`config.mk`:
```
export PLATFORM = ihp-sg13g2
export DESIGN_NAME = ieee_divide
export DESIGN_NICKNAME = d
export VERILOG_FILES = /design/src/rtl/fp32_pkg.sv /design/src/rtl/mant_div_core.sv /design/src/rtl/ieee_divide.sv
export SDC_FILE = /design/constraint.sdc
export NUM_CORES = 1
export LEC_CHECK = 0
export ABC_AREA = 1
export BUFFER_PORTS_ARGS = -buffer_cell sg13g2_buf_2
export CAP_MARGIN = 20
export CELL_PAD_IN_SITES_DETAIL_PLACEMENT = 2
export CELL_PAD_IN_SITES_GLOBAL_PLACEMENT = 2
export CORE_MARGIN = 24
export CORE_UTILIZATION = 26
export CTS_CLUSTER_DIAMETER = 80
export DETAILED_ROUTE_END_ITERATION = 8
export GPL_TIMING_DRIVEN = 0
export PLACE_DENSITY = 0.6
export SYNTH_ARGS = -nofsm -noshare
export SYNTH_HDL_FRONTEND = slang
export SYNTH_HIERARCHICAL = 1
export SYNTH_SLANG_ARGS = --single-unit
```
`constraint.sdc`:
```
create_clock -name clk -period 2.5 [get_ports clk]
set_input_delay 0.25 -clock clk [delete_from_list [all_inputs] [get_ports clk]]
set_output_delay 0.25 -clock clk [all_outputs]
set_load 0.05 [all_outputs]
```
`src/rtl/fp32_pkg.sv`:
```
// Shared single-precision helpers: FSM state type, field constants and the
// unpack/classify functions used by the divider and the multiplier.
package fp32_pkg;

  localparam int FP_W      = 32;
  localparam int FP_EXP_W  = 8;
  localparam int FP_MANT_W = 23;
  localparam int FP_BIAS   = 127;

  localparam logic [FP_W-1:0]     FP_QNAN    = 32'h7FC00000;
  localparam logic [FP_EXP_W-1:0] FP_EXP_MAX = '1;

  typedef enum logic [1:0] {
    S_IDLE,
    S_CALC,
    S_NORM,
    S_DONE
  } fp_state_t;

  typedef struct packed {
    logic is_zero;
    logic is_inf;
    logic is_nan;
  } fp_class_t;

  function automatic logic fp_sign(input logic [FP_W-1:0] x);
    return x[FP_W-1];
  endfunction

  function automatic logic [FP_EXP_W-1:0] fp_exp(input logic [FP_W-1:0] x);
    return x[FP_W-2 -: FP_EXP_W];
  endfunction

  function automatic logic [FP_MANT_W-1:0] fp_mant(input logic [FP_W-1:0] x);
    return x[FP_MANT_W-1:0];
  endfunction

  // Exponent 0 is treated as zero (denormals flush), all-ones is inf/NaN.
  function automatic fp_class_t fp_classify(input logic [FP_W-1:0] x);
    fp_class_t cl;
    cl.is_zero = (fp_exp(x) == '0);
    cl.is_inf  = (fp_exp(x) == FP_EXP_MAX) && (fp_mant(x) == '0);
    cl.is_nan  = (fp_exp(x) == FP_EXP_MAX) && (fp_mant(x) != '0);
    return cl;
  endfunction

endpackage

```
`src/rtl/mant_div_core.sv`:
```
// Restoring mantissa divider: one quotient bit per cycle, W+1 bits total.
// Produces q = floor(dividend * 2^W / divisor) for dividend < 2*divisor.
module mant_div_core #(
  parameter int W = 24
) (
  input  logic         clk,
  input  logic         rst,
  input  logic         load,
  input  logic [W-1:0] dividend,
  input  logic [W-1:0] divisor,
  output logic [W:0]   q,
  output logic         last
);

  localparam int CW = $clog2(W + 1);

  logic [W:0]    r_rem;
  logic [W:0]    r_q;
  logic [CW-1:0] r_cnt;
  logic          r_run;
  logic          r_last;

  logic          w_ge;
  logic [W-1:0]  w_diff;

  // Trial subtraction; the remainder stays below the divisor afterwards, so
  // W bits suffice before the shift.
  always_comb begin
    w_ge   = (r_rem >= {1'b0, divisor});
    w_diff = w_ge ? W'(r_rem - {1'b0, divisor}) : r_rem[W-1:0];
  end

  // Iterate W+1 times after load, then stop and pulse last for one cycle.
  always_ff @(posedge clk) begin
    if (rst) begin
      r_rem  <= '0;
      r_q    <= '0;
      r_cnt  <= '0;
      r_run  <= 1'b0;
      r_last <= 1'b0;
    end else begin
      r_last <= 1'b0;
      if (load) begin
        r_rem <= {1'b0, dividend};
        r_q   <= '0;
        r_cnt <= CW'(W);
        r_run <= 1'b1;
      end else if (r_run) begin
        r_rem <= {w_diff, 1'b0};
        r_q   <= {r_q[W-1:0], w_ge};
        if (r_cnt == '0) begin
          r_run  <= 1'b0;
          r_last <= 1'b1;
        end else begin
          r_cnt <= r_cnt - 1'b1;
        end
      end
    end
  end

  assign q    = r_q;
  assign last = r_last;

endmodule

```
`src/rtl/ieee_divide.sv`:
```
// Sequential single-precision divider c = a / b with truncated result.
// Special operands finish in one cycle; normal operands run the restoring
// mantissa divider and are then normalised with overflow/underflow clamps.
module ieee_divide
  import fp32_pkg::*;
#(
  parameter int MANT_W = 23,
  parameter int EXP_W  = 8,
  parameter int BIAS   = 127
) (
  input  logic        clk,
  input  logic        rst,
  input  logic        start,
  input  logic [31:0] a,
  input  logic [31:0] b,
  output logic        busy,
  output logic        done,
  output logic [31:0] c
);

  localparam int QW  = MANT_W + 2;
  localparam int EXW = EXP_W + 2;
  localparam logic signed [EXW-1:0] BIAS_HI = EXW'(BIAS);
  localparam logic signed [EXW-1:0] BIAS_LO = EXW'(BIAS - 1);
  localparam logic signed [EXW-1:0] EX_MAX  = EXW'((1 << EXP_W) - 1);

  fp_state_t           r_state;
  logic                r_busy;
  logic                r_done;
  logic [31:0]         r_c;
  logic                r_sign;
  logic [EXP_W-1:0]    r_ea;
  logic [EXP_W-1:0]    r_eb;
  logic [MANT_W:0]     r_mb;

  fp_class_t           w_ca;
  fp_class_t           w_cb;
  logic                w_sign;
  logic                w_special;
  logic [31:0]         w_spec_c;
  logic [MANT_W:0]     w_ma;
  logic [MANT_W:0]     w_mb;
  logic                w_load;
  logic [QW-1:0]       w_q;
  logic                w_last;
  logic signed [EXW-1:0] w_ex;
  logic [MANT_W-1:0]   w_mant;
  logic [31:0]         w_norm_c;

  // Operand unpack and special-case resolution, in priority order.
  always_comb begin
    w_ca      = fp_classify(a);
    w_cb      = fp_classify(b);
    w_sign    = fp_sign(a) ^ fp_sign(b);
    w_ma      = {|fp_exp(a), fp_mant(a)};
    w_mb      = {|fp_exp(b), fp_mant(b)};
    w_special = 1'b1;
    w_spec_c  = '0;
    if (w_ca.is_nan || w_cb.is_nan || (w_ca.is_zero && w_cb.is_zero) ||
        (w_ca.is_inf && w_cb.is_inf)) begin
      w_spec_c = FP_QNAN;
    end else if (w_ca.is_inf || w_cb.is_zero) begin
      w_spec_c = {w_sign, {EXP_W{1'b1}}, {MANT_W{1'b0}}};
    end else if (w_ca.is_zero || w_cb.is_inf) begin
      w_spec_c = {w_sign, {(EXP_W + MANT_W){1'b0}}};
    end else begin
      w_special = 1'b0;
    end
  end

  assign w_load = (r_state == S_IDLE) && start && !w_special;

  mant_div_core #(
    .W(MANT_W + 1)
  ) u_core (
    .clk     (clk),
    .rst     (rst),
    .load    (w_load),
    .dividend(w_ma),
    .divisor (r_mb),
    .q       (w_q),
    .last    (w_last)
  );

  // Normalise the quotient (range (2^23, 2^25)) and clamp the exponent.
  always_comb begin
    w_ex   = $signed({2'b00, r_ea}) - $signed({2'b00, r_eb}) +
             (w_q[QW-1] ? BIAS_HI : BIAS_LO);
    w_mant = w_q[QW-1] ? w_q[QW-2:1] : w_q[QW-3:0];
    if (!w_ex[EXW-1] && (w_ex >= EX_MAX)) begin
      w_norm_c = {r_sign, {EXP_W{1'b1}}, {MANT_W{1'b0}}};
    end else if (w_ex[EXW-1] || (w_ex == '0)) begin
      w_norm_c = {r_sign, {(EXP_W + MANT_W){1'b0}}};
    end else begin
      w_norm_c = {r_sign, w_ex[EXP_W-1:0], w_mant};
    end
  end

  // Control FSM with registered busy/done/c outputs.
  always_ff @(posedge clk) begin
    if (rst) begin
      r_state <= S_IDLE;
      r_busy  <= 1'b0;
      r_done  <= 1'b0;
      r_c     <= '0;
      r_sign  <= 1'b0;
      r_ea    <= '0;
      r_eb    <= '0;
      r_mb    <= '0;
    end else begin
      case (r_state)
        S_IDLE: begin
          if (start) begin
            r_sign <= w_sign;
            r_ea   <= fp_exp(a);
            r_eb   <= fp_exp(b);
            r_mb   <= w_mb;
            r_busy <= 1'b1;
            if (w_special) begin
              r_c     <= w_spec_c;
              r_done  <= 1'b1;
              r_state <= S_DONE;
            end else begin
              r_state <= S_CALC;
            end
          end
        end
        S_CALC: begin
          if (w_last) begin
            r_state <= S_NORM;
          end
        end
        S_NORM: begin
          r_c     <= w_norm_c;
          r_done  <= 1'b1;
          r_state <= S_DONE;
        end
        S_DONE: begin
          r_done  <= 1'b0;
          r_busy  <= 1'b0;
          r_state <= S_IDLE;
        end
        default: begin
          r_state <= S_IDLE;
          r_busy  <= 1'b0;
          r_done  <= 1'b0;
        end
      endcase
    end
  end

  assign busy = r_busy;
  assign done = r_done;
  assign c    = r_c;

endmodule

```
## After elaboration in Yosys (flattened, before gate mapping)

Cells that the tools add are included.

- Register bits after elaboration: 134
- Input bits: 67

- $add $sub $neg: 4
- Order comparisons: 2
- Eq/ne operators: 9
- Muxes and demuxes: 32
- Bitwise gates (word level): 3
- Reductions and logical operators: 41

Operators with widths:

| cell | number |
|---|---|
| $mux 32 | 5 |
| $mux 24 | 3 |
| $pmux 32 s2 | 1 |
| $mux 31 | 2 |
| $logic_not 23->1 | 2 |
| $reduce_bool 23->1 | 2 |
| $ge 25x24->1 | 1 |
| $sub 24x24->24 | 1 |
| $mux 23 | 1 |
| $eq 8x8->1 const B | 2 |
| $logic_not 8->1 | 2 |
| $reduce_or 8->1 | 2 |
| $mux 5 | 3 |
| $mux 1 | 11 |
| $add 9x8->10 | 1 |
| $ge 10x9->1 const B | 1 |
| $logic_not 10->1 | 1 |
| $reduce_and 2->1 | 5 |
| $logic_and 1x1->1 | 9 |
| $sub 8x8->9 | 1 |
| $pmux 2 s4 | 1 |
| $logic_or 1x1->1 | 6 |
| $mux 2 | 3 |
| $reduce_and 3->1 | 2 |
| 16 further kinds | 23 |

## Longest topological paths before layout

Gate-level depths: netlist of the first run.

- Depth after elaboration: 10
- Gate-level depth with buffers: 33
- Depth with buffers taken out: 31

## Hierarchy

The synthesis of the first run kept the hierarchy.

Modules (own cells, without submodules):

| module | instances | cells each | area each (µm²) |
|---|---|---|---|
| ieee_divide | 1 | 517 | 8094.0 |
| mant_div_core | 1 | 495 | 6850.2 |

## Least setup slack after synthesis of the first run

Ideal clock, no wire load.

- Kind: register to register
- Start: register r_mb[0]
- End: register u_core.r_rem[19]
- Setup time: 0.126 ns
- Arrival time: 1.959 ns
- Required time: 2.374 ns
- Setup slack: 0.415 ns
- Cell stages (with the launch flop): 34
- Path buffers: 2
- Clock period less this slack: 2.085 ns
- Cell sequence: dfrbpq_1 inv_4 nor2_2 o21ai_1 nand2_2 nand2_2 nand2_2 nand2_2 nand3_1 nand2_2 nand3_1 nand2_2 nand2_2 nand2_2 nand2_2 nand2_2 nand2_2 nand2_2 nand2_2 nand2_2 nand2_2 nand2_2 nand3_1 nand2_2 nand2_2 nand2_2 nand2_2 nand2_2 buf_16 inv_16 buf_16 nand2_1 nand3_1 a21oi_1

- Word-level cells in the longest chain between the ends: 4
- Elaborated cells on any way between the ends: 5
- Those cells by class: 1 x add/sub; 1 x order compare; 3 x mux

RTL lines:

| item | line | source |
|---|---|---|
| start: declaration | ieee_divide.sv:34 | `logic [MANT_W:0] r_mb;` |
| start signal: assignment | ieee_divide.sv:117 | `r_mb <= w_mb;` |
| $sub 24x24->24 or $ge 25x24->1 (tied branches) | mant_div_core.sv:30, mant_div_core.sv:29 |  |
| $mux 24 * | mant_div_core.sv:30 | `w_diff = w_ge ? W'(r_rem - {1'b0, divisor}) : r_rem[W-1:0];` |
| $mux 24 * | mant_div_core.sv:48 | `end else if (r_run) begin` |
| $mux 24 * | mant_div_core.sv:43 | `if (load) begin` |
| end signal: assignment | mant_div_core.sv:44 | `r_rem <= {1'b0, dividend};` |
| end signal: assignment | mant_div_core.sv:49 | `r_rem <= {w_diff, 1'b0};` |
| end: declaration | mant_div_core.sv:17 | `logic [W:0] r_rem;` |

Every way passes the cells marked *; elsewhere a longest branch is shown, timed or not. The select of a mux whose other input is x is not followed.
A chain may end at the register's enable or synchronous reset.

## Worst setup path after layout of the first run

- Start: register r_mb[0]
- End: register u_core.r_rem[12]

Same word-level chain as after synthesis.

==> flow_metrics.py, run 1 <==
metrics = {
    "outcome": {
        "status": "finished, violations left",
        "failed_checks": "max-fanout violations",
    },
    "logic_synthesis": {
        "ys.flop_type": "dfrbpq_1",
        "yosysWarnings": 4,
        "synth.area.top_cells": "dfrbpq_1, a21oi_1, nand2_1",
        "synth_most_common_cell": "a21oi_1",
        "yosysTopAreaCellShare_pct": 43.93,
        "syn_area_um2": 14950,
        "synth_cell_types": 36,
        "syn_inst": 1012,
        "yosysTopAreaCell": "dfrbpq_1",
        "ys_ff_latch": 134,
        "netlist_top_cells_count": "a21oi_1, dfrbpq_1, nand2_1, inv_1, o21ai_1",
        "yosysSeqAreaShare_pct": 43.93,
        "synth.avg_cell_area_um2": 14.77,
    },
    "clock_network": {
        "cts.sinks": 134,
        "cts_tree": "built",
        "cts_max_path_buffers": 3,
        "cts-root-buf": "buf_8",
        "clk_latency_ps": 380,
        "cts_buffers": 49,
        "path_clk_slew_ps": 30,
        "htree_levels": 5,
    },
    "timing": {
        "skew_ps": 6.362,
        "rsz0062_at_grt": "true",
        "setup_viol": 0,
        "drv_slew": 0,
        "setup_tns_ps": 0,
        "period_needed_ps": 2454,
        "tightest_slew_ps": 351.0,
        "drv_fanout": 1,
        "final-hold-violation-count": 0,
        "max-slew-margin-rel_pct": 86.00,
        "fin_crit_sh_pct": 98.15,
        "timing.fmax_mhz": 407.5,
    },
    "cells_and_area": {
        "drive_gt1_share_pct": 20.98,
        "syn2layout_area_growth_pct": 29.89,
        "fin_nets": 1469,
        "antenna_cells": 0,
        "utilization_pct": 34.58,
        "nFillCells": 4001,
    },
    "grt": {
        "antenna_found_initial": 0,
        "track_usage_pct": 6.749,
        "overflow": 0,
        "grt_pass1_vias": 8529,
        "grt_pass1_wl_um": 62600,
        "grt_max_degree": 17,
    },
    "worst_setup_path": {
        "path_max_fanout": 8,
        "r2r_setup_slack_ps": 50,
        "cp.required_ps": 2740,
        "crit_slowest_cell": "dfrbpq_2",
        "start_kind": "register",
        "critPathMostFrequentCell": "nand2_2",
        "critPathMaxStageDelay_ps": 190,
        "end_kind": "register",
        "cp.arrival_ps": 2690,
        "worstSetupPathType": "register to register",
    },
    "die": {
        "rows": 62,
        "start_util_pct": 26.62,
        "coreArea_um2": 56130,
        "die-area_um2": 82800,
        "n_tap_cell": 0,
        "die_y_um": 287.8,
        "die_x_um": 287.8,
        "io_pins": 101,
    },
    "drt": {
        "routed_via_density": 5.349,
        "drt_iter0_markers": 204,
        "first_pass_iters": 4,
        "routed_wl_um": 41770,
        "vias": 7520,
        "wl_per_cell_um": 29.71,
        "ant_nets": 0,
        "drc_errors": 0,
    },
    "run": {
        "cap_violations": 0,
    },
    "placement": {
        "io_buffers": 99,
        "post-dp-hpwl_um": 32890,
        "place_congestion": 0.4812,
    },
    "min_path": {
        "hp-class": "input pin to register",
    },
    "power_and_ir_drop": {
        "ir_drop_mv": 11.88,
        "power_density_nw_per_um2": 525.4,
        "p_leak_uw": 2.353,
    },
}
-- cell type report --
type	count	area (um^2)	share of cell area, %
clock inverter	6	32.66	0.1682
tie	134	972.5	5.010
buffer	56	812.9	4.187
sequential	134	6572	33.85
clock buffer	49	1504	7.748
inverter	113	662.3	3.412
multi-input combinational	706	6975	35.93
timing repair buffer	208	1882	9.692
-- cells in the final DEF, fill, tap and decap left out, types with 5 or more instances in the layout --
cell type / n
a22oi_1: 25
nand2_1: 117
nand2_2: 63
nor2b_1: 13
xor2_1: 16
nor4_1: 10
buf_8: 48
nor3_1: 5
dfrbpq_1: 130
mux2_1: 21
nand4_1: 7
nor2_2: 10
o21ai_1: 88
nand2b_1: 19
buf_16: 24
inv_1: 114
a21oi_2: 22
tiehi: 134
nor2_1: 44
buf_1: 131
xnor2_1: 29
nand3_1: 64
buf_2: 105
a21oi_1: 136
-- per-stage QoR --
stage | total power (uW) | cell area, um^2 | hold WS (ps) | worst slack, ps | std cells
4_1_cts | 10070 | 19170 | 21.77 | -7.210 | 1390
2_1_floorplan | 6085 | 15900 | 266.7 | 415.1 | 1144
6_report | 10200 | 19410 | 51.63 | 46.18 | 1406
3_3_place_gp | 6840 | 16800 | 281.2 | -649.0 | 1243
5_1_grt | 10810 | 19410 | 21.47 | -131.6 | 1406
3_5_place_dp | 7016 | 17160 | 286.5 | -845.9 | 1292
-- state kept, by name, summed over array words and instances (netlist names) --
| name | cells |
|---|---|
| busy | 1 |
| c | 32 |
| done | 1 |
| r_ea | 8 |
| r_eb | 8 |
| r_mb | 24 |
| r_sign | 1 |
| r_state | 2 |
| u_core/last | 1 |
| u_core/q | 25 |
| u_core/r_cnt | 5 |
| u_core/r_rem | 25 |
| u_core/r_run | 1 |
-- kinds of logic after synthesis --
| kind of cell | synth area share (%) |
|---|---|
| flops | 43.93 |
| mux | 2.550 |
| buf+inv | 10.15 |
| simple gates | 21.21 |
| xor+xnor | 4.371 |
| other cells | 0.09713 |
| compound gates | 17.70 |
-- worst paths after layout --
kind,startpoint,end,depth (start not counted)
worst max register to register,r_mb[0],u_core/r_rem[12],36
worst max-delay path,r_mb[0],u_core/r_rem[12],36
worst min register to register,r_sign,r_sign,2
worst min-delay path,b[7],r_mb[7],3
-- where the power goes --
part	switching [uW]	internal, uW
registers	186	3410
logic	2100	1740
clock network	866	1900
total	3150	7050
-- critical path: cells and delay by family, from the launching register on --
kind | cells | cell delay (ps)
buffers and inverters | 7 | 480
AND/OR/NAND/NOR | 27 | 1430
flip-flops | 1 | 190
AO/OA/AOI/OAI | 2 | 200
-- what timing repair did --
item,CTS,global route
hold endpoints to repair,3,0
resized for setup,26,28
endpoints found under the setup margin,35,34
hold buffers,1,0
setup buffers,43,29
pin swaps,7,12
-- metal layers --
layer / wire [um] / track usage (%)
Metal4: 98 / 0
Metal5: 0 / 0
Metal2: 21910 / 15.72
Metal3: 19770 / 11.65
No activity file was read; power rests on OpenSTA's default activity.
==> run 2: changes to the inputs <==
CTS_CLUSTER_SIZE = 6   (was unset)
PLACE_DENSITY = 0.65   (was 0.6)
==> flow_metrics.py, run 2 (synthesis gave the netlist of run 1 again) <==
metrics = {
    "timing": {
        "drv_fanout": 1,
        "setup_tns_ps": 0,
        "skew_ps": 6.894,
        "rsz0062_at_grt": "true",
        "fin_crit_sh_pct": 95.13,
        "drv_slew": 0,
        "timing.fmax_mhz": 420.5,
        "holdWs_ps": 47.27,
        "max-slew-margin-rel_pct": 84.76,
        "tightest_slew_ps": 382.1,
        "period_needed_ps": 2378,
        "final-hold-violation-count": 0,
        "setup_viol": 0,
    },
    "grt": {
        "track_usage_pct": 6.486,
        "grt_pass1_vias": 8503,
        "grt_pass1_wl_um": 60880,
        "antenna_found_initial": 0,
        "grt_max_degree": 17,
        "overflow": 0,
    },
    "worst_setup_path": {
        "critPathBufInv": 5,
        "cp.required_ps": 2740,
        "reg2reg_depth": 34,
        "worstSetupPathType": "register to register",
        "r2r-start": "r_mb[0]",
        "r2r_setup_slack_ps": 120,
        "critPathTopFamily": "simple AND/OR/NAND/NOR gates",
        "end_kind": "register",
        "r2r-end": "u_core/r_rem[10]",
        "start_kind": "register",
        "path_max_fanout": 8,
        "crit_slowest_cell": "dfrbpq_2",
        "critPathMostFrequentCell": "nand2_2",
        "critPathMaxStageDelay_ps": 200,
        "cp.arrival_ps": 2620,
    },
    "placement": {
        "post-dp-hpwl_um": 32480,
        "place_congestion": 0.4902,
        "place_area_um2": 17160,
        "io_buffers": 99,
        "dp_cells": 1292,
    },
    "clock_network": {
        "cts_tree": "built",
        "cts-root-buf": "buf_8",
        "cts_buffers": 49,
        "path_clk_slew_ps": 30,
        "htree_levels": 5,
        "clk_latency_ps": 380,
        "cts.sinks": 134,
        "cts_max_path_buffers": 3,
    },
    "cells_and_area": {
        "syn2layout_area_growth_pct": 28.20,
        "largest_register_ffs": 32,
        "mostFrequentLayoutCells": "a21oi_1, tiehi, dfrbpq_1",
        "fin_cells": 1380,
        "drive_gt1_share_pct": 20.87,
        "final_common_cell": "a21oi_1",
        "finish.instance_area_um2": 19160,
        "antenna_cells": 0,
        "nFillCells": 3987,
        "fin_nets": 1443,
    },
    "die": {
        "die-area_um2": 82800,
        "n_tap_cell": 0,
        "rows": 62,
        "die_y_um": 287.8,
        "die_x_um": 287.8,
        "coreArea_um2": 56130,
        "io_pins": 101,
        "start_util_pct": 26.62,
    },
    "power_and_ir_drop": {
        "p_leak_uw": 2.376,
        "power_density_nw_per_um2": 524.2,
        "power_frac_clock_pct": 27.5,
        "ir_drop_mv": 18.58,
        "p_total_uw": 10040,
        "seqPwrFrac_pct": 35.8,
        "p_comb_share_pct": 36.8,
        "p_sw_share_pct": 30.55,
        "switchingPower_uw": 3068,
        "internal_power_uw": 6973,
    },
    "min_path": {
        "hp-start": "b[11]",
        "hp-class": "input pin to register",
        "holdPathEnd": "r_mb[11]",
        "min_path_cells": 3,
    },
    "drt": {
        "wl_metal2_um": 20630,
        "ant_nets": 0,
        "vias": 7512,
        "routed_via_density": 5.443,
        "first_pass_iters": 4,
        "metal4WireLength_um": 276,
        "drc_errors": 0,
        "wl_per_cell_um": 29.29,
        "routed_wl_um": 40430,
        "wl_metal3_um": 19520,
        "drt_iter0_markers": 243,
    },
    "outcome": {
        "failed_checks": "max-fanout violations",
        "status": "finished, violations left",
    },
    "run": {
        "cap_violations": 0,
    },
}
## run 2: cell count changes in the layout (fill, tap and decap cells not counted), sizes merged
| cell | change |
|---|---|
| buf | -26 |
## run 2: tightest hold or removal path: stages
cell and delay [ps]:
buf_2 60, inv_1 30, a21oi_1 50
## run 2: how the worst max path moves through the flow
stage	start	endpoint	slack [ps]	cells after the start
after floorplan	r_mb[0]	u_core/r_rem[19]	420	33
after global placement	b[10]	u_core/r_rem[9]	-440	15
after detailed placement	b[10]	u_core/r_rem[10]	-670	17
after CTS	r_mb[0]	u_core/r_rem[9]	5	35
after global routing	r_mb[0]	u_core/r_rem[10]	-50	34
final	r_mb[0]	u_core/r_rem[10]	120	34
## run 2: what timing repair did
| action | 4_1_cts | 5_1_grt |
|---|---|---|
| setup buffers | 13 | 22 |
| resized for setup | 23 | 22 |
| setup endpoints to repair | 27 | 34 |
| hold buffers | 1 | 0 |
| endpoints found under the hold margin | 3 | 0 |
| pin swaps | 3 | 10 |
## run 2: cell type report
type / count / area (um^2) / share of cell area, %
tie: 134 / 972.5 / 5.076
clock inverter: 6 / 32.66 / 0.1705
sequential: 134 / 6570 / 34.29
buffer: 56 / 812.9 / 4.242
inverter: 113 / 658.6 / 3.437
multi-input combinational: 706 / 6933 / 36.18
timing repair buffer: 182 / 1677 / 8.750
clock buffer: 49 / 1504 / 7.850
## run 2: power by group through the flow
stage	Clock [uW]	Sequential (uW)	Combinational, uW
detailed placement	0	3620	3370
CTS	2800	3600	3530
global route	2920	3630	4090
floorplan	0	3640	2440
finish	2760	3590	3690
global placement	0	3620	3190
## run 2: layer usage
| metal | GRT usage [%] | part of all wire (%) |
|---|---|---|
| Metal3 | 11.48 | 48 |
| Metal2 | 14.75 | 51 |
| Metal5 | 0 | 0 |
| Metal4 | 0 | 0.68 |
## run 2: stage by stage
stage,util (%),setup slack [ps]
finish,34.13,121.8
CTS,33.70,4.991
detailed placement,30.56,-665.8
global placement,29.93,-437.0
global route,34.13,-53.46
floorplan,-,415.1
==> run 3: changes to the inputs <==
CORE_ASPECT_RATIO = 1.25   (was unset)
==> flow_metrics.py, run 3 (synthesis gave the netlist of run 1 again) <==
metrics = {
    "worst_setup_path": {
        "critPathMostFrequentCell": "nand2_2",
        "start_kind": "register",
        "end_kind": "register",
        "crit_slowest_cell": "dfrbpq_2",
        "worstSetupPathType": "register to register",
        "cp.arrival_ps": 2740,
        "cp.required_ps": 2750,
        "path_max_fanout": 8,
        "critPathMaxStageDelay_ps": 190,
    },
    "grt": {
        "antenna_found_initial": 0,
        "grt_pass1_vias": 8315,
        "grt_max_degree": 17,
        "track_usage_pct": 6.612,
        "overflow": 0,
        "grt_pass1_wl_um": 61520,
    },
    "power_and_ir_drop": {
        "power_density_nw_per_um2": 525.9,
        "ir_drop_mv": 10.79,
        "p_leak_uw": 2.401,
    },
    "die": {
        "rows": 70,
        "coreArea_um2": 56650,
        "io_pins": 101,
        "n_tap_cell": 0,
        "start_util_pct": 26.38,
        "die_y_um": 316.1,
        "die-area_um2": 82940,
        "die_x_um": 262.4,
    },
    "drt": {
        "vias": 7554,
        "drt_iter0_markers": 326,
        "drc_errors": 0,
        "first_pass_iters": 4,
        "routed_via_density": 5.415,
        "ant_nets": 0,
        "routed_wl_um": 40920,
        "wl_per_cell_um": 29.33,
    },
    "timing": {
        "tightest_slew_ps": 362.7,
        "skew_ps": 11.25,
        "fin_crit_sh_pct": 99.54,
        "rsz0062_at_grt": "true",
        "drv_slew": 0,
        "setup_tns_ps": 0,
        "drv_fanout": 1,
        "final-hold-violation-count": 0,
        "setup_viol": 0,
        "holdWs_ps": 47.20,
        "max-slew-margin-rel_pct": 85.53,
        "period_needed_ps": 2488,
        "timing.fmax_mhz": 401.9,
        "fin_ws_ps": 11.53,
    },
    "clock_network": {
        "cts.sinks": 134,
        "htree_levels": 5,
        "cts_max_path_buffers": 3,
        "cts_buffers": 49,
        "cts-root-buf": "buf_8",
        "clk_latency_ps": 380,
        "cts_tree": "built",
        "path_clk_slew_ps": 30,
    },
    "placement": {
        "post-dp-hpwl_um": 32450,
        "io_buffers": 99,
        "dp_cells": 1292,
        "dp_slack_ps": -931.1,
        "place_congestion": 0.5135,
    },
    "outcome": {
        "failed_checks": "max-fanout violations",
        "status": "finished, violations left",
    },
    "cells_and_area": {
        "antenna_cells": 0,
        "fin_nets": 1458,
        "fin_cells": 1395,
        "mostFrequentLayoutCells": "a21oi_1, tiehi, dfrbpq_1",
        "nFillCells": 4015,
        "final_common_cell": "a21oi_1",
        "syn2layout_area_growth_pct": 29.15,
        "largest_register_ffs": 32,
        "drive_gt1_share_pct": 20.57,
    },
    "min_path": {
        "hp-class": "input pin to register",
    },
    "run": {
        "cap_violations": 0,
    },
}
run 3: changes by cell type in the layout (fill, tap and decap cells not counted), sizes merged:
cell | previous run | this run
buf | 286 | 301
run 3: final timing paths:
check | slack (ps) | start | cells after the start | to
worst max-delay path | 10 | r_mb[0] | 35 | u_core/r_rem[17]
worst min-delay path | 50 | b[9] | 3 | r_mb[9]
worst max register to register | 10 | r_mb[0] | 35 | u_core/r_rem[17]
worst min register to register | 290 | u_core/q[24] | 2 | u_core/q[24]
run 3: power by group:
group | total, uW | switching [uW] | internal (uW)
combinational | 3810 | 2090 | 1720
sequential | 3590 | 182 | 3410
clock | 2750 | 847 | 1900
total | 10200 | 3120 | 7030
run 3: critical path: cells and delay by family (launching register included):
| kind | cells | cell delay [ps] |
|---|---|---|
| flip-flops | 1 | 190 |
| AND/OR/NAND/NOR | 27 | 1550 |
| AO/OA/AOI/OAI | 2 | 240 |
| buffers and inverters | 6 | 400 |
run 3: per-layer routing:
| metal | vias up | wire length, um | global-route usage [%] |
|---|---|---|---|
| Metal2 | 3417 | 23960 | 17.46 |
| Metal4 | 0 | 176 | 0.08931 |
| Metal1 | 4105 | - | - |
| Metal3 | 32 | 16780 | 9.754 |
| Metal5 | - | 0 | 0 |
run 3: layout make-up:
cell class | count | area, um^2 | area share (%)
repair buffers | 197 | 1823 | 9.447
plain buffers | 56 | 814.7 | 4.221
tie cells | 134 | 972.5 | 5.039
clock buffers | 49 | 1504 | 7.793
multi-input cells | 706 | 6926 | 35.88
flip-flops and latches | 134 | 6570 | 34.04
clock inverters | 6 | 32.66 | 0.1692
inverters | 113 | 658.6 | 3.412
run 3: per-stage QoR:
step | utilization, % | instance area, um^2 | total power (uW)
after global routing | 34.07 | 19300 | 10720
after floorplan | - | 15900 | 6085
after global placement | 29.66 | 16800 | 6799
final | 34.07 | 19300 | 10150
after detailed placement | 30.29 | 17160 | 7007
after CTS | 33.67 | 19070 | 9957
run 3: repair_timing:
item / 4_1_cts / 5_1_grt
hold buffers: 1 / 0
setup buffers: 43 / 21
endpoints found under the setup margin: 32 / 24
resized for setup: 22 / 25
pin swaps: 10 / 9
hold endpoints to repair: 1 / 0
